--- config.mk ---
export PLATFORM = ihp-sg13g2
export DESIGN_NAME = wr_budget_tracker
export DESIGN_NICKNAME = d
export VERILOG_FILES = /design/src/rtl/wr_budget_pkg.sv /design/src/rtl/wr_budget_slot.sv /design/src/rtl/wr_budget_tracker.sv
export SDC_FILE = /design/constraint.sdc
export NUM_CORES = 1
export LEC_CHECK = 0
export ABC_AREA = 0
export BUFFER_PORTS_ARGS = -buffer_cell sg13g2_buf_2
export CORE_MARGIN = 24
export CORE_UTILIZATION = 35
export CTS_CLUSTER_DIAMETER = 60
export DETAILED_ROUTE_END_ITERATION = 10
export PLACE_DENSITY = 0.58
export SYNTH_ARGS = -nofsm -noshare
export SYNTH_HDL_FRONTEND = slang
export SYNTH_SLANG_ARGS = --single-unit
export TNS_END_PERCENT = 1
--- constraint.sdc ---
create_clock -name clk_i -period 2.9 [get_ports clk_i]
set_input_delay 0.29 -clock clk_i [delete_from_list [all_inputs] [get_ports clk_i]]
set_output_delay 0.29 -clock clk_i [all_outputs]
set_load 0.02 [all_outputs]
--- src/rtl/wr_budget_pkg.sv ---
// Shared types and constants for the write-budget tracker.
// Holds the slot state enum, default widths and the helper
// that sizes each slot's outstanding-transaction counter.
package wr_budget_pkg;

    typedef enum logic [1:0] {
        SLOT_FREE    = 2'd0,
        SLOT_BUSY    = 2'd1,
        SLOT_EXPIRED = 2'd2
    } slot_state_e;

    localparam int unsigned DefNumSlots    = 4;
    localparam int unsigned DefIdWidth     = 4;
    localparam int unsigned DefBudgetWidth = 8;
    localparam int unsigned DefMaxTxnPerId = 4;
    localparam int unsigned StatWidth      = 16;

    // Counter must hold 0..max_txn inclusive.
    function automatic int unsigned txn_cnt_width(input int unsigned max_txn);
        return $clog2(max_txn + 1);
    endfunction

endpackage

--- src/rtl/wr_budget_slot.sv ---
// One tracker slot: state, tracked ID, outstanding count and budget countdown.
// Ports:
//   clk_i, rst_i      clock, async active-high reset
//   alloc_i           claim this FREE slot for id_i with budget_i
//   inc_i / dec_i     matching AW / matching B handshake this cycle
//   id_i, budget_i    allocation ID, allocation/reload budget
//   state_o           registered slot state
//   id_o, num_txn_o   registered tracked ID and outstanding count
//   expire_c_o        combinational: slot goes BUSY->EXPIRED at this edge
module wr_budget_slot
    import wr_budget_pkg::*;
#(
    parameter int unsigned IdWidth     = DefIdWidth,
    parameter int unsigned BudgetWidth = DefBudgetWidth,
    parameter int unsigned MaxTxnPerId = DefMaxTxnPerId,
    parameter bit          ReloadOnB   = 1'b1,
    localparam int unsigned CntWidth   = txn_cnt_width(MaxTxnPerId)
) (
    input  logic                   clk_i,
    input  logic                   rst_i,
    input  logic                   alloc_i,
    input  logic                   inc_i,
    input  logic                   dec_i,
    input  logic [IdWidth-1:0]     id_i,
    input  logic [BudgetWidth-1:0] budget_i,
    output slot_state_e            state_o,
    output logic [IdWidth-1:0]     id_o,
    output logic [CntWidth-1:0]    num_txn_o,
    output logic                   expire_c_o
);

    slot_state_e            state_q, state_d;
    logic [IdWidth-1:0]     id_q, id_d;
    logic [CntWidth-1:0]    cnt_q, cnt_d, cnt_nxt;
    logic [BudgetWidth-1:0] budget_q, budget_d;
    logic                   expire_c;

    // Next-state: allocation, count update, reload or countdown/expiry.
    always_comb begin
        state_d  = state_q;
        id_d     = id_q;
        cnt_d    = cnt_q;
        budget_d = budget_q;
        expire_c = 1'b0;
        // Same-cycle inc and dec cancel, so the slot is never freed and re-allocated.
        cnt_nxt  = cnt_q + CntWidth'(inc_i) - CntWidth'(dec_i);
        case (state_q)
            SLOT_FREE: begin
                if (alloc_i) begin
                    state_d  = SLOT_BUSY;
                    id_d     = id_i;
                    cnt_d    = CntWidth'(1);
                    budget_d = budget_i;
                end
            end
            SLOT_BUSY, SLOT_EXPIRED: begin
                cnt_d = cnt_nxt;
                if (cnt_nxt == '0) begin
                    state_d  = SLOT_FREE;
                    id_d     = '0;
                    budget_d = '0;
                end else if (dec_i && ReloadOnB) begin
                    state_d  = SLOT_BUSY;
                    budget_d = budget_i;
                end else if (state_q == SLOT_BUSY) begin
                    if (budget_q != '0) begin
                        budget_d = budget_q - BudgetWidth'(1);
                    end else if (!dec_i) begin
                        // A matching B this cycle defers expiry.
                        state_d  = SLOT_EXPIRED;
                        expire_c = 1'b1;
                    end
                end
            end
            default: state_d = SLOT_FREE;
        endcase
    end

    // State registers.
    always_ff @(posedge clk_i or posedge rst_i) begin
        if (rst_i) begin
            state_q  <= SLOT_FREE;
            id_q     <= '0;
            cnt_q    <= '0;
            budget_q <= '0;
        end else begin
            state_q  <= state_d;
            id_q     <= id_d;
            cnt_q    <= cnt_d;
            budget_q <= budget_d;
        end
    end

    assign state_o    = state_q;
    assign id_o       = id_q;
    assign num_txn_o  = cnt_q;
    assign expire_c_o = expire_c;

endmodule

--- src/rtl/wr_budget_tracker.sv ---
// Multi-slot AXI write-transaction watchdog. Observes AW/B handshakes,
// tracks outstanding writes per ID and flags budget timeouts and anomalies.
// Optional statistics counters are built when WR_BUDGET_STATS_EN is defined;
// otherwise stat_done_o/stat_tout_o are tied to zero.
// Ports:
//   clk_i, rst_i                 clock, async active-high reset
//   budget_i                     budget loaded on allocation / reload
//   aw_valid_i/aw_ready_i/aw_id_i observed AW handshake
//   b_valid_i/b_ready_i/b_id_i    observed B handshake
//   clr_i                        clears sticky flags (a coincident set wins)
//   accept_o                     combinational: an AW with aw_id_i would be tracked
//   slot_busy_o, timeout_o       per-slot non-FREE / EXPIRED levels
//   timeout_irq_o, overflow_o, unexpected_b_o  sticky flags
//   stat_done_o, stat_tout_o     completion / timeout event counters
module wr_budget_tracker
    import wr_budget_pkg::*;
#(
    parameter int unsigned NumSlots    = DefNumSlots,
    parameter int unsigned IdWidth     = DefIdWidth,
    parameter int unsigned BudgetWidth = DefBudgetWidth,
    parameter int unsigned MaxTxnPerId = DefMaxTxnPerId,
    parameter bit          ReloadOnB   = 1'b1
) (
    input  logic                   clk_i,
    input  logic                   rst_i,
    input  logic [BudgetWidth-1:0] budget_i,
    input  logic                   aw_valid_i,
    input  logic                   aw_ready_i,
    input  logic [IdWidth-1:0]     aw_id_i,
    input  logic                   b_valid_i,
    input  logic                   b_ready_i,
    input  logic [IdWidth-1:0]     b_id_i,
    input  logic                   clr_i,
    output logic                   accept_o,
    output logic [NumSlots-1:0]    slot_busy_o,
    output logic [NumSlots-1:0]    timeout_o,
    output logic                   timeout_irq_o,
    output logic                   overflow_o,
    output logic                   unexpected_b_o,
    output logic [StatWidth-1:0]   stat_done_o,
    output logic [StatWidth-1:0]   stat_tout_o
);

    localparam int unsigned CntWidth = txn_cnt_width(MaxTxnPerId);

    slot_state_e         slot_state [NumSlots];
    logic [IdWidth-1:0]  slot_id    [NumSlots];
    logic [CntWidth-1:0] num_txn    [NumSlots];

    logic [NumSlots-1:0] busy, expired, aw_match, b_match, first_free;
    logic [NumSlots-1:0] alloc, inc, dec, expire_c;
    logic                aw_hs, b_hs, aw_match_any, aw_match_full, free_found, accept_c;

    logic overflow_q, overflow_d;
    logic unexp_b_q, unexp_b_d;
    logic irq_q, irq_d;
    logic expire_seen_q;

    assign aw_hs = aw_valid_i & aw_ready_i;
    assign b_hs  = b_valid_i & b_ready_i;

    // ID compare against every allocated slot.
    always_comb begin
        busy     = '0;
        expired  = '0;
        aw_match = '0;
        b_match  = '0;
        for (int i = 0; i < NumSlots; i++) begin
            busy[i]     = (slot_state[i] != SLOT_FREE);
            expired[i]  = (slot_state[i] == SLOT_EXPIRED);
            aw_match[i] = busy[i] && (slot_id[i] == aw_id_i);
            b_match[i]  = busy[i] && (slot_id[i] == b_id_i);
        end
    end

    // Lowest-index free slot and whether the matching slot is already full.
    always_comb begin
        first_free    = '0;
        free_found    = 1'b0;
        aw_match_full = 1'b0;
        for (int i = 0; i < NumSlots; i++) begin
            if (!busy[i] && !free_found) begin
                first_free[i] = 1'b1;
                free_found    = 1'b1;
            end
            if (aw_match[i] && (num_txn[i] == CntWidth'(MaxTxnPerId))) begin
                aw_match_full = 1'b1;
            end
        end
    end

    assign aw_match_any = |aw_match;
    assign accept_c     = aw_match_any ? !aw_match_full : free_found;
    assign accept_o     = accept_c;

    // Allocation uses the pre-edge free set, so a slot freed this cycle is not reused.
    assign alloc = {NumSlots{aw_hs && !aw_match_any}} & first_free;
    assign inc   = {NumSlots{aw_hs && !aw_match_full}} & aw_match;
    assign dec   = {NumSlots{b_hs}} & b_match;

    for (genvar g = 0; g < NumSlots; g++) begin : g_slot
        wr_budget_slot #(
            .IdWidth     (IdWidth),
            .BudgetWidth (BudgetWidth),
            .MaxTxnPerId (MaxTxnPerId),
            .ReloadOnB   (ReloadOnB)
        ) u_slot (
            .clk_i      (clk_i),
            .rst_i      (rst_i),
            .alloc_i    (alloc[g]),
            .inc_i      (inc[g]),
            .dec_i      (dec[g]),
            .id_i       (aw_id_i),
            .budget_i   (budget_i),
            .state_o    (slot_state[g]),
            .id_o       (slot_id[g]),
            .num_txn_o  (num_txn[g]),
            .expire_c_o (expire_c[g])
        );
    end

    assign slot_busy_o = busy;
    assign timeout_o   = expired;

    // Sticky flags: clear first, then any event in the same cycle re-sets.
    always_comb begin
        overflow_d = overflow_q;
        unexp_b_d  = unexp_b_q;
        irq_d      = irq_q;
        if (clr_i) begin
            overflow_d = 1'b0;
            unexp_b_d  = 1'b0;
            irq_d      = 1'b0;
        end
        if (aw_hs && !accept_c)  overflow_d = 1'b1;
        if (b_hs && !(|b_match)) unexp_b_d  = 1'b1;
        // The irq follows the expiry edge by one cycle.
        if (expire_seen_q)       irq_d      = 1'b1;
    end

    always_ff @(posedge clk_i or posedge rst_i) begin
        if (rst_i) begin
            overflow_q    <= 1'b0;
            unexp_b_q     <= 1'b0;
            irq_q         <= 1'b0;
            expire_seen_q <= 1'b0;
        end else begin
            overflow_q    <= overflow_d;
            unexp_b_q     <= unexp_b_d;
            irq_q         <= irq_d;
            expire_seen_q <= |expire_c;
        end
    end

    assign overflow_o     = overflow_q;
    assign unexpected_b_o = unexp_b_q;
    assign timeout_irq_o  = irq_q;

`ifdef WR_BUDGET_STATS_EN
    localparam int unsigned SumWidth = StatWidth + 1;

    logic [StatWidth-1:0] stat_done_q, stat_done_d, stat_tout_q, stat_tout_d;
    logic [SumWidth-1:0]  done_sum, tout_sum;

    // Saturating event counters; several slots may expire on the same edge.
    always_comb begin
        done_sum    = {1'b0, stat_done_q} + SumWidth'(b_hs && (|b_match));
        tout_sum    = {1'b0, stat_tout_q} + SumWidth'($countones(expire_c));
        stat_done_d = done_sum[StatWidth] ? '1 : done_sum[StatWidth-1:0];
        stat_tout_d = tout_sum[StatWidth] ? '1 : tout_sum[StatWidth-1:0];
    end

    always_ff @(posedge clk_i or posedge rst_i) begin
        if (rst_i) begin
            stat_done_q <= '0;
            stat_tout_q <= '0;
        end else begin
            stat_done_q <= stat_done_d;
            stat_tout_q <= stat_tout_d;
        end
    end

    assign stat_done_o = stat_done_q;
    assign stat_tout_o = stat_tout_q;
`else
    assign stat_done_o = '0;
    assign stat_tout_o = '0;
`endif

endmodule

--- ihp-sg13g2_excerpts/config.mk ---
# From ihp-sg13g2/config.mk (excerpt)
# A value set with ?= is a default, which the design's own settings replace.
export DONT_USE_CELLS += \
sg13g2_lgcp_1 \
sg13g2_sighold \
sg13g2_slgcp_1 \
sg13g2_dfrbp_2
export MIN_ROUTING_LAYER    ?= Metal2
export MAX_ROUTING_LAYER    ?= Metal5
--- ihp-sg13g2_excerpts/tech.lef ---
# From ihp-sg13g2/lef/sg13g2_tech.lef (excerpt)
LAYER Metal1
  TYPE ROUTING ;
  DIRECTION HORIZONTAL ;
  PITCH 0.42 ;
  WIDTH 0.16 ;
END Metal1
LAYER Metal2
  TYPE ROUTING ;
  DIRECTION VERTICAL ;
  PITCH 0.48 ;
  WIDTH 0.20 ;
END Metal2
LAYER Metal3
  TYPE ROUTING ;
  DIRECTION HORIZONTAL ;
  PITCH 0.42 ;
  WIDTH 0.20 ;
END Metal3
LAYER Metal4
  TYPE ROUTING ;
  DIRECTION VERTICAL ;
  PITCH 0.48 ;
  WIDTH 0.20 ;
END Metal4
LAYER Metal5
  TYPE ROUTING ;
  DIRECTION HORIZONTAL ;
  PITCH 0.42 ;
  WIDTH 0.20 ;
END Metal5
# From ihp-sg13g2/lef/sg13g2_stdcell.lef (excerpt)
SITE CoreSite
  CLASS CORE ;
  SIZE 0.48 BY 3.78 ;
END CoreSite
--- ihp-sg13g2_excerpts/setRC.tcl ---
# From ihp-sg13g2/setRC.tcl (excerpt)
# Resistance in kohm and capacitance in pF, per um of wire. Final timing uses extracted values instead.
set_layer_rc -layer Metal2 -resistance 2.53519E-03 -capacitance 1.69121E-04
set_layer_rc -layer Metal3 -resistance 1.54329E-03 -capacitance 1.82832E-04
set_layer_rc -layer Metal4 -resistance 6.31424E-04 -capacitance 1.66454E-04
set_layer_rc -layer Metal5 -resistance 6.84051E-04 -capacitance 8.57431E-05
set_wire_rc -signal -resistance 2.07259E-03 -capacitance 1.73072E-04
set_wire_rc -clock -resistance 2.48603E-03 -capacitance 1.44812E-04
--- ihp-sg13g2_excerpts/cells.lib ---
/* Excerpt of the cell library that the flow read, with its values unchanged. Cells: for some kinds
   of gate, the type with the most instances after synthesis (run 1). It also covers part of the
   worst setup path after synthesis (run 1). Delay tables are given for some arcs of that path.
   Where several tables fit an arc's edges, the slowest sets its delay; tables that set no delay on
   this path are left out. Further tables are examples, with their first few index points only.
   Everything else is left out. */
/* ihp-sg13g2/lib/sg13g2_stdcell_typ_1p20V_25C.lib */
library (sg13g2_stdcell_typ_1p20V_25C) {
  delay_model : table_lookup;
  capacitive_load_unit (1,pf);
  leakage_power_unit : "1pW";
  time_unit : "1ns";
  voltage_unit : "1V";
  nom_temperature : 25;
  nom_voltage : 1.2;
  operating_conditions (sg13g2_stdcell_typ_1p20V_25C) {
    process : 1;
    temperature : 25;
    voltage : 1.2;
  }
  power_lut_template (POWER_7x7ds1) {
    variable_1 : input_transition_time;
    variable_2 : total_output_net_capacitance;
  }
  lu_table_template (TIMING_DELAY_7x7ds1) {
    variable_1 : input_net_transition;
    variable_2 : total_output_net_capacitance;
  }
  power_lut_template (passive_POWER_7x1ds1) {
    variable_1 : input_transition_time;
  }
  cell (sg13g2_buf_1) {
    area : 7.2576;
    cell_leakage_power : 110.317;
    pin (X) {
      direction : "output";
      function : "A";
    }
    pin (A) {
      direction : "input";
      capacitance : 0.00226339;
      rise_capacitance : 0.00229273;
      fall_capacitance : 0.00223405;
    }
  }
  cell (sg13g2_buf_2) {
    area : 9.072;
    pin (X) {
      direction : "output";
      function : "A";
      timing () {
        related_pin : "A";
        timing_sense : positive_unate;
        timing_type : combinational;
        cell_fall (TIMING_DELAY_7x7ds1) {
          index_1 ("0.0186, 0.0966, 0.174, 0.3294, 0.6408, 1.263, 2.5074");
          index_2 ("0.001, 0.0468, 0.078, 0.1296, 0.216, 0.36, 0.6");
          values ( \
            "0.0610477, 0.122568, 0.157706, 0.215185, 0.311077, 0.470558, 0.736255", \
            "0.0973287, 0.160149, 0.195372, 0.252816, 0.348678, 0.508213, 0.773823", \
            "0.121182, 0.185907, 0.221283, 0.278717, 0.374545, 0.533945, 0.799671", \
            "0.154834, 0.224317, 0.259635, 0.317004, 0.4127, 0.572011, 0.837483", \
            "0.200369, 0.278554, 0.314848, 0.371552, 0.466412, 0.625818, 0.890958", \
            "0.25536, 0.348347, 0.386094, 0.442896, 0.537948, 0.696205, 0.961124", \
            "0.323575, 0.436744, 0.478766, 0.539276, 0.635419, 0.794093, 1.05872" \
          );
        }
      }
    }
    pin (A) {
      direction : "input";
      capacitance : 0.00261926;
      rise_capacitance : 0.002663;
      fall_capacitance : 0.00257552;
    }
  }
  cell (sg13g2_dfrbpq_1) {
    area : 48.9888;
    cell_leakage_power : 510.516;
    pin (Q) {
      direction : "output";
      function : "IQ";
    }
    pin (CLK) {
      direction : "input";
      capacitance : 0.00276968;
      rise_capacitance : 0.00296935;
      fall_capacitance : 0.00253673;
      internal_power () {
        rise_power (passive_POWER_7x1ds1) {
          index_1 ("0.0186, 0.0966, 0.174");
          values ( \
            "0.0110468, 0.0106605, 0.0106869" \
          );
        }
      }
    }
    pin (D) {
      direction : "input";
      capacitance : 0.00141962;
      rise_capacitance : 0.00140953;
      fall_capacitance : 0.00142972;
    }
    pin (RESET_B) {
      direction : "input";
      capacitance : 0.00508666;
      rise_capacitance : 0.00509659;
      fall_capacitance : 0.00507838;
    }
    ff (IQ,IQN) {
      clear : "RESET_B'";
      clocked_on : "CLK";
      next_state : "D";
    }
  }
  cell (sg13g2_mux2_1) {
    area : 18.144;
    pin (X) {
      direction : "output";
      function : "(!S*A0)+(S*A1)";
      timing () {
        related_pin : "S";
        timing_sense : negative_unate;
        timing_type : combinational;
        when : "(A0 * !A1)";
        cell_fall (TIMING_DELAY_7x7ds1) {
          index_1 ("0.0186, 0.0966, 0.174, 0.3294, 0.6408, 1.263, 2.5074");
          index_2 ("0.001, 0.0234, 0.039, 0.0648, 0.108, 0.18, 0.3");
          values ( \
            "0.138607, 0.204684, 0.240811, 0.299048, 0.395457, 0.555442, 0.821987", \
            "0.171992, 0.237997, 0.274246, 0.332492, 0.428918, 0.58914, 0.855724", \
            "0.193266, 0.259153, 0.295551, 0.353757, 0.450214, 0.610351, 0.876965", \
            "0.223782, 0.289763, 0.326061, 0.384371, 0.480781, 0.640974, 0.90745", \
            "0.268417, 0.334422, 0.370815, 0.429111, 0.525507, 0.685743, 0.952196", \
            "0.330238, 0.396961, 0.433315, 0.491585, 0.588106, 0.748273, 1.01484", \
            "0.412935, 0.481315, 0.517845, 0.576458, 0.672935, 0.833431, 1.0999" \
          );
        }
      }
    }
    pin (A0) {
      direction : "input";
      capacitance : 0.00278055;
      rise_capacitance : 0.00282301;
      fall_capacitance : 0.00273808;
    }
    pin (A1) {
      direction : "input";
      capacitance : 0.00288461;
      rise_capacitance : 0.0029269;
      fall_capacitance : 0.00284232;
    }
    pin (S) {
      direction : "input";
      capacitance : 0.00505031;
      rise_capacitance : 0.00509659;
      fall_capacitance : 0.00500403;
    }
  }
  cell (sg13g2_nand3_1) {
    area : 9.072;
    pin (Y) {
      direction : "output";
      function : "!(A*B*C)";
      timing () {
        related_pin : "B";
        timing_sense : negative_unate;
        timing_type : combinational;
        cell_rise (TIMING_DELAY_7x7ds1) {
          index_1 ("0.0186, 0.0966, 0.174, 0.3294, 0.6408, 1.263, 2.5074");
          index_2 ("0.001, 0.0234, 0.039, 0.0648, 0.108, 0.18, 0.3");
          values ( \
            "0.0295372, 0.0930953, 0.136422, 0.208544, 0.327595, 0.527243, 0.85908", \
            "0.057047, 0.136423, 0.18092, 0.252667, 0.372284, 0.571684, 0.903882", \
            "0.0721303, 0.171405, 0.220565, 0.294749, 0.414805, 0.614123, 0.946171", \
            "0.0919035, 0.226326, 0.287454, 0.373062, 0.500542, 0.702267, 1.03455", \
            "0.116275, 0.306293, 0.388494, 0.499949, 0.652717, 0.873069, 1.21365", \
            "0.142293, 0.409546, 0.527117, 0.676919, 0.880621, 1.15463, 1.53984", \
            "0.164137, 0.535143, 0.703779, 0.922972, 1.20536, 1.57533, 2.06682" \
          );
        }
      }
    }
    pin (A) {
      direction : "input";
      capacitance : 0.00287977;
      rise_capacitance : 0.00291574;
      fall_capacitance : 0.0028438;
    }
    pin (B) {
      direction : "input";
      capacitance : 0.00300949;
      rise_capacitance : 0.00311491;
      fall_capacitance : 0.00290407;
    }
    pin (C) {
      direction : "input";
      capacitance : 0.00297917;
      rise_capacitance : 0.00310025;
      fall_capacitance : 0.00285809;
    }
  }
  cell (sg13g2_nor2_1) {
    area : 7.2576;
    cell_leakage_power : 82.9235;
    pin (Y) {
      direction : "output";
      function : "!(A+B)";
    }
    pin (A) {
      direction : "input";
      capacitance : 0.00304068;
      rise_capacitance : 0.00301218;
      fall_capacitance : 0.00306918;
    }
    pin (B) {
      direction : "input";
      capacitance : 0.00291906;
      rise_capacitance : 0.00299277;
      fall_capacitance : 0.00284534;
    }
  }
  cell (sg13g2_o21ai_1) {
    area : 9.072;
    cell_leakage_power : 126.64;
    pin (Y) {
      direction : "output";
      function : "!((A1+A2)*B1)";
      internal_power () {
        related_pin : "B1";
        rise_power (POWER_7x7ds1) {
          index_1 ("0.0186, 0.0966, 0.174");
          index_2 ("0.001, 0.0234");
          values ( \
            "0.00172614, 0.00224959", \
            "0.00156982, 0.00200902", \
            "0.00172095, 0.00186158" \
          );
        }
      }
    }
    pin (A1) {
      direction : "input";
      capacitance : 0.00337155;
      rise_capacitance : 0.00346418;
      fall_capacitance : 0.00327892;
    }
    pin (A2) {
      direction : "input";
      capacitance : 0.0033406;
      rise_capacitance : 0.00352754;
      fall_capacitance : 0.00315366;
    }
    pin (B1) {
      direction : "input";
      capacitance : 0.00320963;
      rise_capacitance : 0.00329962;
      fall_capacitance : 0.00311964;
    }
  }
}
=== Cells and area after synthesis (run 1), for the excerpt's cell types ===
{| class="wikitable"
|+ Instances and area
! cell type !! count !! area (um2)
|-
| o21ai_1 || 85 || 771.1
|-
| dfrbpq_1 || 72 || 3527.2
|-
| nor2_1 || 61 || 442.7
|-
| buf_1 || 58 || 420.9
|-
| nand3_1 || 25 || 226.8
|-
| buf_2 || 7 || 63.5
|-
| mux2_1 || 5 || 90.7
|-
| other types (30) || 397 || 4062.9
|-
| all cells || 710 || 9605.9
|}

=== Worst setup path after synthesis (run 1), arc by arc ===
Ideal clock, no wire load.

* Kind: input to register
* Arrival at the input port: 0.2900 ns

{| class="wikitable"
|+ Arc by arc
! cell type !! arc !! edges !! slew at the input (ns) !! output load (pF) !! arc delay (ns) !! output arrival (ns)
|-
| buf_8 || A->X || fall->fall || 0.0000 || 0.0335 || 0.0656 || 0.3556
|-
| xnor2_1 || B->Y || fall->fall || 0.0274 || 0.0078 || 0.1032 || 0.4588
|-
| and4_2 || C->X || fall->fall || 0.0685 || 0.0059 || 0.1188 || 0.5776
|-
| a221oi_1 || A2->Y || fall->rise || 0.0285 || 0.0039 || 0.1480 || 0.7256
|-
| buf_4 || A->X || rise->rise || 0.1187 || 0.0232 || 0.1395 || 0.8651
|-
| nand4_1 || B->Y || rise->fall || 0.0441 || 0.0026 || 0.0923 || 0.9575
|-
| buf_2 || A->X || fall->fall || 0.0717 || 0.0184 || 0.1094 || 1.0669
|-
| a221oi_1 || B2->Y || fall->rise || 0.0422 || 0.0039 || 0.1416 || 1.2085
|-
| buf_4 || A->X || rise->rise || 0.1186 || 0.0257 || 0.1416 || 1.3501
|-
| o21ai_1 || A2->Y || rise->fall || 0.0464 || 0.0080 || 0.0784 || 1.4285
|-
| nand3_1 || B->Y || fall->rise || 0.0671 || 0.0089 || 0.0726 || 1.5012
|-
| buf_4 || A->X || rise->rise || 0.0618 || 0.0346 || 0.1216 || 1.6228
|-
| mux2_1 || S->X || rise->fall || 0.0524 || 0.0014 || 0.1543 || 1.7771
|}

* Arrival: 1.7771 ns
* Data required time: 2.7780 ns
* Setup slack: 1.0009 ns

==> results summary, run 1 <==
The tap cell count is 0. The post-route netlist has 8.01% of its cells at a drive strength greater than 1. Power spread over the standard cell area amounts to 504 mW/mm².

The number of rows created at floorplan is between 40 and 50. The slowest stage cell on the critical path is sg13g2_a221oi_1. The horizontal die dimension is between 200 and 250 µm. STA classifies the critical path endpoint as a register. The transition time at the pin with the least slew margin is 0.453 ns. The biggest area contributor in the post-synthesis netlist is sg13g2_dfrbpq_1. The worst hold path begins at budget_i[7]. The fraction of the cycle the final worst path needs is 84.5%. Setup repair after global routing left no endpoint under its margin.

The routed length per placed instance is 27.7 µm. Measured against its own limit, the worst slew margin works out to 81.9%. Walking the worst path, the cells encountered are or2_1 -> and4_2 -> a221oi_1 -> and3_2 -> a221oi_1 -> o21ai_1 -> nand3_1 -> buf_1 -> nand2b_2 -> o21ai_1. Summing all placed instances gives a cell area of roughly 0.0096 mm². The post-route clock skew is 0.00505 ns. The repair_antennas step left the layout with diodes totalling 0. The clock insertion delay at the later pin of the skew report is 0.30 ns. After detailed routing, the Metal4 layer carries 791 µm of wire. The via total after detailed routing is 4,913. The average cell area after synthesis is between 10 and 15 µm².

For this design the top-level I/O count stands at 67. The DRC violation total after the first TritonRoute iteration is ~240. The number of clock buffers inserted by TritonCTS is 17. Summing every instance area after synthesis gives slightly below 0.01 mm². Summed over all cells, the static leakage comes to ~1100 nW. Global routing used 6.23% of the available tracks across all layers. The total of buffers placed on input and output ports came out at 34.

Tracing the worst setup path back leads to its startpoint at g_slot[3].u_slot.state_o[0]. On the final layout, the worst hold slack is approximately 0.19 ns. The worst hold-check path type is input port to register. The number of global-route vias before repair is 4,762. The number of setup buffers added after CTS is 0. The count of maximum capacitance violations is 0. In the synthesized netlist the dominant register cell turns out to be sg13g2_dfrbpq_1. The TritonCTS clock tree is built.

The first-pass GRT wire length is 32,200 µm. The area share of the largest cell type after synthesis came out at 36.7%. The half-perimeter wire length after placement is 16,700 µm. At the end of routability-driven placement, the weighted congestion stood at between 0.5 and 0.6. The cts-stage hold buffer count came out at 0.

The initial core utilization is 35.7%. The commonest cells after synthesis are sg13g2_o21ai_1 (85), sg13g2_dfrbpq_1 (72), sg13g2_nor2_1 (61). The number of instances in the synthesized netlist is ~700. Among all cell types in the netlist, the one instantiated most often is sg13g2_o21ai_1. The final net count is 766. The post-route DRC violation count came out at 0. For this block, wires on Metal2 add up to 10,600 µm. The number of setup violations in the final report came out at 0. The final-layout setup total negative slack came out at 0 ns.

The pre-antenna-repair detailed-routing pass consisted of 4 iterations. The post-cts gate resize count is 0. Entering global routing, the biggest net connects 17 pins. The clock slew at the register clock pins of the worst setup and hold paths came out at 0.03 ns. The area growth from synthesis to layout is 7.76%. VDD sags by at most 4630 µV. By area the synthesized netlist is led by sg13g2_dfrbpq_1 (37%), sg13g2_o21ai_1 (8.0%), sg13g2_nor2_1 (4.6%). The hold violation total from the final report came out at 0. The detailed-routed wire length on Metal3 came out at 9410 µm. The maximum count of clock buffers along a single path is 2.

The clock root buffer is sg13g2_buf_8. The post-detailed-route via-to-cell ratio is 6.56. The checks that failed: max-fanout violations. The flip-flop and latch count after synthesis came out at 72. The max-slew violation count came out at 0. After global routing the overflow that remains totals 0. The Yosys warning count is 1.

The maximum fanout count along the critical path is 8. The count of buffering cells on the critical path with inverters included came out at 1. The worst register-to-register path begins at g_slot[3].u_slot.state_o[0].

The number of antenna violations at the first check in global routing was 0. STA classifies the critical path startpoint as a register. Timing would allow up to 408 MHz.

The number of distinct library cell variants in the gate-level netlist after synthesis is 37. Data on the critical path is required at its endpoint by 3.07 ns. The final antenna-violating net count came out at 0. The clock period could shrink to 2.45 ns. The total length of routed wires is 20,800 µm. The worst endpoint data arrival time is 2.62 ns.

The y dimension of the die came out at 214 µm. The max-fanout violation count came out at 1. The total core area came out at 0.0269 mm².

The number of levels the H-tree was split into came out at 4. The tree built by TritonCTS fans out to 72 sinks. On the worst path, the slowest cell contributes a delay of about 0.4 ns.

The critical path is of the register to register type. The kind of cell with the highest combined delay along the critical path is simple AND/OR/NAND/NOR gates. The register area share after synthesis is 36.7%.

The run finished, with violations left. Once layout is done, the placed cells without fillers occupy 0.0104 mm². For this run, the share of the core covered by cells in the final layout is 38.5%.

The die covers 0.0457 mm².
==> routing by layer <==
layer | track usage (%) | vias to the layer above | share of wire (%)
Metal1 | - | 2490 | -
Metal2 | 15.3 | 2270 | 51
Metal3 | 10.1 | 151 | 45
Metal4 | 0.137 | 2 | 3.8
Metal5 | 0 | - | 0.024
==> sequential cells by signal, summed over array words and instances, names as in the netlist <==
name,flops
timeout_irq_o,1
unexpected_b_o,1
g_slot.u_slot.budget_q,32
expire_seen_q,1
g_slot.u_slot.state_o,8
g_slot.u_slot.id_o,16
overflow_o,1
g_slot.u_slot.num_txn_o,12
==> kinds of logic after synthesis <==
| family | after synthesis | synth area share [%] |
|---|---|---|
| other cells | 1 | 0.0756 |
| flops | 72 | 36.7 |
| compound gates | 186 | 19.3 |
| simple gates | 277 | 25.7 |
| buf+inv | 127 | 10.9 |
| xor+xnor | 42 | 6.35 |
| mux | 5 | 0.944 |
==> worst paths after layout <==
kind	to	slack [ns]	cells after the start
worst max-delay path	g_slot[0].u_slot.budget_q[7]	0.45	10
min in group asynchronous	g_slot[1].u_slot.budget_q[2]	0.34	2
worst min register to register	timeout_irq_o	0.27	1
worst min-delay path	g_slot[2].u_slot.budget_q[7]	0.19	3
worst max register to register	g_slot[0].u_slot.budget_q[7]	0.45	10
max in group asynchronous	g_slot[3].u_slot.id_o[0]	1.82	5
==> area by class of cell <==
| cell class | instances | area, µm² |
|---|---|---|
| multi-input combinational | 510 | 5020 |
| sequential | 72 | 3530 |
| timing repair buffer | 64 | 526 |
| inverter | 46 | 250 |
| clock inverter | 8 | 43.5 |
| clock buffer | 17 | 749 |
| fill | 1728 | 16600 |
| tie | 32 | 232 |
==> per-stage QoR <==
step                setup WS (ns)  total power, mW  std cells
CTS                         0.473             5.23        749
global route                0.241             5.55        749
floorplan                    1.00             3.65        741
global placement            0.481             3.96        724
finish                      0.449             5.22        749
detailed placement          0.375             4.03        724
==> report_power, final <==
part           internal, mW  total [mW]  switching (mW)
registers              1.93        2.17           0.240
logic                 0.709        1.87            1.16
clock network         0.834        1.19           0.352
==> placed cells by master, fill, tap and decap left out, drive strengths merged, types with 19 or more instances in the layout <==
master / synthesis / routed
and2: 29 / 29
nor2: 62 / 62
a22oi: 35 / 35
dfrbpq: 72 / 72
o21ai: 85 / 85
a21oi: 44 / 44
tielo: 1 / 32
nand2: 56 / 56
buf: 81 / 81
nor3: 19 / 19
xor2: 24 / 24
nand3: 25 / 25
inv: 46 / 54
nand2b: 21 / 21
==> worst reg2reg max path, stage delays in order, from the launching register on <==
cell and delay, ns:
sg13g2_dfrbpq_1 0.23, sg13g2_or2_1 0.23, sg13g2_and4_2 0.15, sg13g2_a221oi_1 0.40, sg13g2_and3_2 0.28, sg13g2_a221oi_1 0.14, sg13g2_o21ai_1 0.18, sg13g2_nand3_1 0.25
sg13g2_buf_1 0.19, sg13g2_nand2b_2 0.15, sg13g2_o21ai_1 0.10
(Power assumes the default switching activity.)
==> inputs of run 2 (changes only) <==
==> constraint.sdc (replaced) <==
create_clock -name clk_i -period 2.34 [get_ports clk_i]
set_input_delay 0.234 -clock clk_i [delete_from_list [all_inputs] [get_ports clk_i]]
set_output_delay 0.234 -clock clk_i [all_outputs]
set_load 0.02 [all_outputs]
==> results summary, run 2 (synthesis results as in run 1) <==
The utilization of the core after routing came out at 38.9%. The number of levels the H-tree was split into is 4. The post-route DRC violation count came out at 0. The finished cells cover 0.0105 mm². The max-slew violation count came out at 0.

The register with the highest flop count is g_slot.u_slot.budget_q. Setup violations remaining at the end of the flow were counted as 0. The count of buffers added on input and output ports is 34.

The fraction of layout instances using a drive strength above 1 is roughly 8.6%. The hold violation total from the final report came out at 0. The fraction of the cycle the final worst path needs is 89.6%. In this run the standard cell core region covers 0.0269 mm². After detailed routing, the average wire length per cell comes to 27.3 µm.

In this run the most used layer during global routing was Metal2. The maximum fanout count along the critical path is 7. The routability-driven placement congestion ratio came out at 0.507. The final period demand of the worst path is 2.10 ns. The startpoint identified for the worst hold timing path is budget_i[7]. The worst path required time came out at 2.52 ns. The post-route clock skew came out at around 0.028 ns. The type of the worst setup path is register to register. The tightest min-delay check is of the input port to register type. The slowest stage cell on the critical path is sg13g2_a221oi_1. The maximum count of clock buffers along a single path is 2.

Walking the worst path, the cells encountered are nor2_2 -> nor4_1 -> a221oi_1 -> and3_2 -> a221oi_1 -> o21ai_1 -> nand3_1 -> buf_1 -> a221oi_1 -> o21ai_1. The final antenna diode count came out at 0. After clock tree synthesis, the clock-pin slew on the worst setup and hold paths is 0.03 ns. The horizontal die dimension came out at 214 µm. The number of top-level design ports came out at 67. The total overflow reported by the global router is 0.

During tapcell insertion the tool placed 0 well taps. The cell type with the highest occurrence count on the critical path is sg13g2_a221oi_1. The slack of the critical path came out at 0.244 ns.

The flow ran to the end, but the final reports show violations. The clock insertion delay at the later pin of the skew report came out at 0.31 ns. The half-perimeter wire length after placement is 16,800 µm. The final antenna-violating net count is 0. The tool flagged a number of max-cap violations equal to 0. The peak supply drop is 10,400 µV. The global-route track usage on Metal2 came out at 15.7%. The worst endpoint data arrival time is between 2 and 2.5 ns.

Global routing used 9.83% of the available Metal3 tracks. The path with the worst hold slack has its endpoint at g_slot[2].u_slot.budget_q[7]. In the routed layout, each cell is associated on average with a via count of 6.43. The DRC violation total after the first TritonRoute iteration is roughly 260. The start of the worst register-to-register path is g_slot[0].u_slot.state_o[1].

The TritonCTS clock tree is built. The final reports fail on max-fanout violations. The Metal4 track demand over resource in global routing came out at 0%. The root buffer cell chosen for the clock tree is sg13g2_buf_8. The total length of routed wires is 20,800 µm. After detailed placement, the total cell area comes to just under 0.01 mm². The iteration count of the initial detailed-routing pass is 4. The number of cells on the worst reg-to-reg path is 10.

The maximum number of pins on one net before global-route repair is 17. The max-fanout violation count came out at 1. The y dimension of the die is 214 µm. For this run, the slowest stage of the critical path takes 0.28 ns. The area growth from synthesis to layout is 9.07%. The number of rows created at floorplan is 43. The cell count after placement came out at 737. In the layout the commonest cells are sg13g2_o21ai_1 (85), sg13g2_dfrbpq_1 (70), sg13g2_nor2_1 (61).

The fmax is approximately 480 MHz. The number of clock buffers inserted by TritonCTS is 17. The filler-free cell count of the finished design is approximately 760.

Setup repair after global routing could not meet its margin everywhere. The transition time at the pin with the least slew margin is 0.423 ns. The number of global-route vias before repair was 4,940. The number of clock sinks seen by CTS is 72.

The first-pass GRT wire length is 32,500 µm. Once the floorplan was initialized, standard cells occupied 35.7% of the core. At the placement stage, the worst setup path has a slack of 0.0583 ns. The startpoint class of the critical path is a register.

The type of element capturing the critical path is a register. For this design the static power due to leakage is 1080 nW. The cell count of the worst hold path came out at 3.

The final net count is 781. The most common cell after layout, fill and taps aside is sg13g2_o21ai_1. The worst setup slack for register-to-register paths came out at about 0.24 ns. The number of antenna violations at the first check in global routing is 0.

The total die area came out at 0.0457 mm². The worst register-to-register path ends at g_slot[0].u_slot.budget_q[5]. The power density over the cells is 621 mW/mm². The global-route usage over all layers came out at under 10%. The cts-stage hold buffer count is 0. The worst max-slew margin expressed relative to the limit is 83.1%. The number of flip-flops under the largest register name is 32.

The via total after detailed routing is a little under 5,000.
## run 2: how the worst max path moves through the flow
stage | from | slack [ns] | to | cells after the start
finish | g_slot[0].u_slot.state_o[1] | 0.24 | g_slot[0].u_slot.budget_q[5] | 10
global route | g_slot[0].u_slot.state_o[1] | -0.01 | g_slot[1].u_slot.id_o[2] | 11
CTS | g_slot[0].u_slot.state_o[1] | 0.15 | g_slot[0].u_slot.budget_q[7] | 10
detailed placement | aw_id_i[1] | 0.06 | g_slot[0].u_slot.budget_q[7] | 11
global placement | aw_id_i[1] | 0.18 | g_slot[0].u_slot.budget_q[4] | 11
floorplan | g_slot[3].u_slot.state_o[0] | 0.49 | g_slot[0].u_slot.budget_q[0] | 14
## run 2: per-stage QoR
| stage | TNS (ns) | hold slack (ns) | power [mW] |
|---|---|---|---|
| CTS | 0 | 0.112 | 6.50 |
| finish | 0 | 0.136 | 6.51 |
| floorplan | 0 | 0.255 | 4.52 |
| detailed placement | 0 | 0.267 | 5.02 |
| global route | -0.0246 | 0.0769 | 6.94 |
| global placement | 0 | 0.261 | 4.93 |
## run 2: layout make-up
type                    count  area [µm²]
clock buffers              17         749
clock inverters             8        43.5
fillers                  1730       16400
inverters                  46         250
multi-input cells         510        5020
flip-flops and latches     72        3530
tie cells                  32         232
repair buffers             79         648
## run 2: critical path, delay by kind of cell, from the launching register on
kind | cells | cell delay (ns)
AOI/OAI and AO/OA | 5 | 0.87
and+or+nand+nor | 4 | 0.73
DFF | 1 | 0.23
buffers and inverters | 1 | 0.14
## run 2: repair_timing
action	in CTS	in global routing
resized for setup	0	4
setup endpoints to repair	0	18
setup buffers	0	2
## run 2: power breakdown
group	total (mW)	internal (mW)	switching [mW]
Combinational	2.37	0.916	1.45
Clock	1.47	1.03	0.433
Sequential	2.67	2.39	0.283
Total	6.51	4.34	2.17
## run 2: layer usage
metal | vias up | routed length [µm]
Metal2 | 2264 | 10900
Metal3 | 126 | 9300
Metal1 | 2517 | -
Metal4 | 6 | 598
Metal5 | - | 16
==> inputs of run 3 (changes only) <==
--- a/config.mk
+++ b/config.mk
@@ -7,7 +7,6 @@
 export LEC_CHECK = 0
 export ABC_AREA = 0
 export BUFFER_PORTS_ARGS = -buffer_cell sg13g2_buf_2
-export CORE_MARGIN = 24
 export CORE_UTILIZATION = 35
 export CTS_CLUSTER_DIAMETER = 60
 export DETAILED_ROUTE_END_ITERATION = 10
==> results summary, run 3 (synthesis results as in run 1) <==
The routed layout has 5,000 vias. The number of global-route vias before repair is between 4,000 and 5,000. The worst-case IR drop observed on VDD is roughly 6500 µV.

The slack of the critical path is 0.220 ns. The number of setup violations in the final report came out at 0. The number of clock sinks seen by CTS came out at 72. The worst setup path is launched from a register. The fraction of the cycle the final worst path needs came out at between 90% and 100%. The run finished, with violations left.

The max-slew violation count was 0. The global-route usage over all layers came out at about 6.9%. The area growth from synthesis to layout is 9.05%. The die is between 200 and 250 µm tall. The slowest stage of the critical path belongs to the cell sg13g2_a221oi_1. The final period demand of the worst path is 2.12 ns.

Walking the worst path, the cells encountered are xnor2_1 -> and4_2 -> a221oi_1 -> buf_2 -> buf_1 -> and4_1 -> a221oi_1 -> a21o_1 -> buf_1 -> a22oi_1 -> o21ai_1. Timing analysis after detailed placement gives a worst setup slack of 0.0671 ns. The reported leakage power came out at ~1100 nW.

The half-perimeter wire length after placement is ~16,000 µm. The maximum count of clock buffers along a single path is 2. The final-layout setup total negative slack is 0 ns.

The checks that failed: max-fanout violations. Clock latency on the worst-skew pair, taken at its later pin, is 0.30 ns. After detailed routing, the average wire length per cell comes to between 20 and 30 µm.

The total overflow reported by the global router came out at 0. The number of rows created at floorplan is 43. The maximum number of pins on one net before global-route repair came out at 17. The total die area is between 0.04 and 0.05 mm². For this block, the routed nets add up to 20,000 µm of wire. The power density over the cells came out at 620 mW/mm². The register with the most flip-flops in the layout has 32 of them. The start of the worst register-to-register path is g_slot[3].u_slot.id_o[1]. The first global-routing pass estimated 31,800 µm of wire. In this design, the largest share of critical-path delay is due to compound AO/OA/AOI/OAI gates. The number of clock buffers inserted by TritonCTS came out at 17. The register with the highest flop count is g_slot.u_slot.budget_q. The worst max-slew margin expressed relative to the limit came out at between 80% and 90%. The DRC violation total after the first TritonRoute iteration came out at 286. The max-fanout violation count came out at 1. The number of fillers in the final layout came out at 1,710. The clock slew at the register clock pins of the worst setup and hold paths is 0.03 ns. The routability-driven placement congestion ratio is about 0.48.

The final net count came out at 782. The number of top-level design ports is 67. The number of antenna violations at the first check in global routing is 0. In the routed design, unresolved DRC markers number 0. Setup repair after global routing left no endpoint under its margin. The iteration count of the initial detailed-routing pass is 4. STA classifies the critical path endpoint as a register. The library cells used most frequently in the layout, excluding fill and tap cells, are sg13g2_o21ai_1 (85), sg13g2_dfrbpq_1 (72), sg13g2_nor2_1 (61). The count of buffering cells on the critical path with inverters included is 3. The library cell used most frequently in the layout, excluding fill and tap cells, is sg13g2_o21ai_1. Static timing analysis puts the maximum clock frequency at approximately 470 MHz.

For this run, the number of standard cells in the final layout without fillers is 765. The horizontal die dimension is 201 µm. The utilization of the core after routing came out at 39.0%. The post-route clock skew came out at between 0.01 and 0.015 ns. The post-cts gate resize count is 0. The total core area came out at between 0.02 and 0.03 mm². The worst path required time is 2.51 ns. The critical path's largest stage delay came out at 0.34 ns.

The tree is rooted in a sg13g2_buf_8. The number of levels the H-tree was split into came out at 4. In this run the worst setup path begins at g_slot[3].u_slot.id_o[1]. The flow inserted 0 tap cells. The number of antenna diodes in the final layout is 0.

The total of buffers placed on input and output ports is 34. The total design power is 6.50 mW. The TritonCTS clock tree is built.

In this run the worst hold path is classified as input port to register. The transition time at the pin with the least slew margin came out at between 0.4 and 0.5 ns. The tool flagged a number of max-cap violations equal to 0.

The detail route stage leaves a number of antenna-violating nets equal to 0. For the worst setup path, the data arrival time is roughly 2.3 ns. The fraction of layout instances using a drive strength above 1 came out at 8.37%. The post-CTS setup repair buffer count came out at 0. The hold violation total from the final report came to 0. The type of the worst setup path is register to register.

Counting tap cells, the placed design contains a total of 738 instances. The cts-stage hold buffer count came out at 0. The start point of the worst hold path is budget_i[7]. After detailed routing, the number of vias per cell comes to approximately 6.5. The initial core utilization is between 30% and 40%. The maximum fanout count along the critical path came out at 6.
[run 3: cell types whose count changed in the layout (fill, tap and decap cells not counted)]
cell | before | now
sg13g2_buf_1 | 41 | 42
sg13g2_buf_2 | 37 | 38
sg13g2_buf_4 | 1 | 0
sg13g2_dfrbpq_1 | 70 | 72
sg13g2_dfrbpq_2 | 2 | 0
[run 3: per-layer routing]
metal   global-route usage [%]  up-vias  wire (µm)
Metal1                       -     2522          -
Metal2                    16.9     2316      10200
Metal3                    11.0      159       8980
Metal4                  0.0777        3        812
Metal5                       0        -         39
[run 3: final timing paths]
path                                                  to  slack (ns)  cells past startpoint
setup / recovery            g_slot[2].u_slot.budget_q[1]        0.22                     11
hold / removal              g_slot[2].u_slot.budget_q[7]        0.13                      3
setup reg to reg            g_slot[2].u_slot.budget_q[1]        0.22                     11
hold reg to reg                            timeout_irq_o        0.27                      1
max in group asynchronous  g_slot[1].u_slot.num_txn_o[1]        1.37                      5
min in group asynchronous   g_slot[0].u_slot.budget_q[0]        0.32                      2
[run 3: cell type report]
class	count	area, µm²	area share, %
clock buffer	17	749	7.15
inverter	46	250	2.39
clock inverter	8	43.5	0.416
tie	32	232	2.22
timing repair buffer	80	650	6.20
sequential	72	3530	33.7
multi-input combinational	510	5020	48.0
[run 3: through the flow]
stage | hold WS [ns] | cell area (µm²)
after detailed placement | 0.269 | 9670
after global routing | 0.118 | 10500
after CTS | 0.112 | 10500
final | 0.132 | 10500
after floorplan | 0.255 | 9830
after global placement | 0.270 | 9670
[run 3: tightest hold or removal path, stage by stage]
cell	delay (ns)
sg13g2_buf_2	0.08
sg13g2_nand2_1	0.04
sg13g2_nand2_1	0.05
[run 3: power breakdown]
group	total, mW	switching [mW]	internal [mW]
combinational	2.36	1.45	0.917
clock	1.45	0.420	1.03
sequential	2.68	0.293	2.39
total	6.50	2.16	4.34
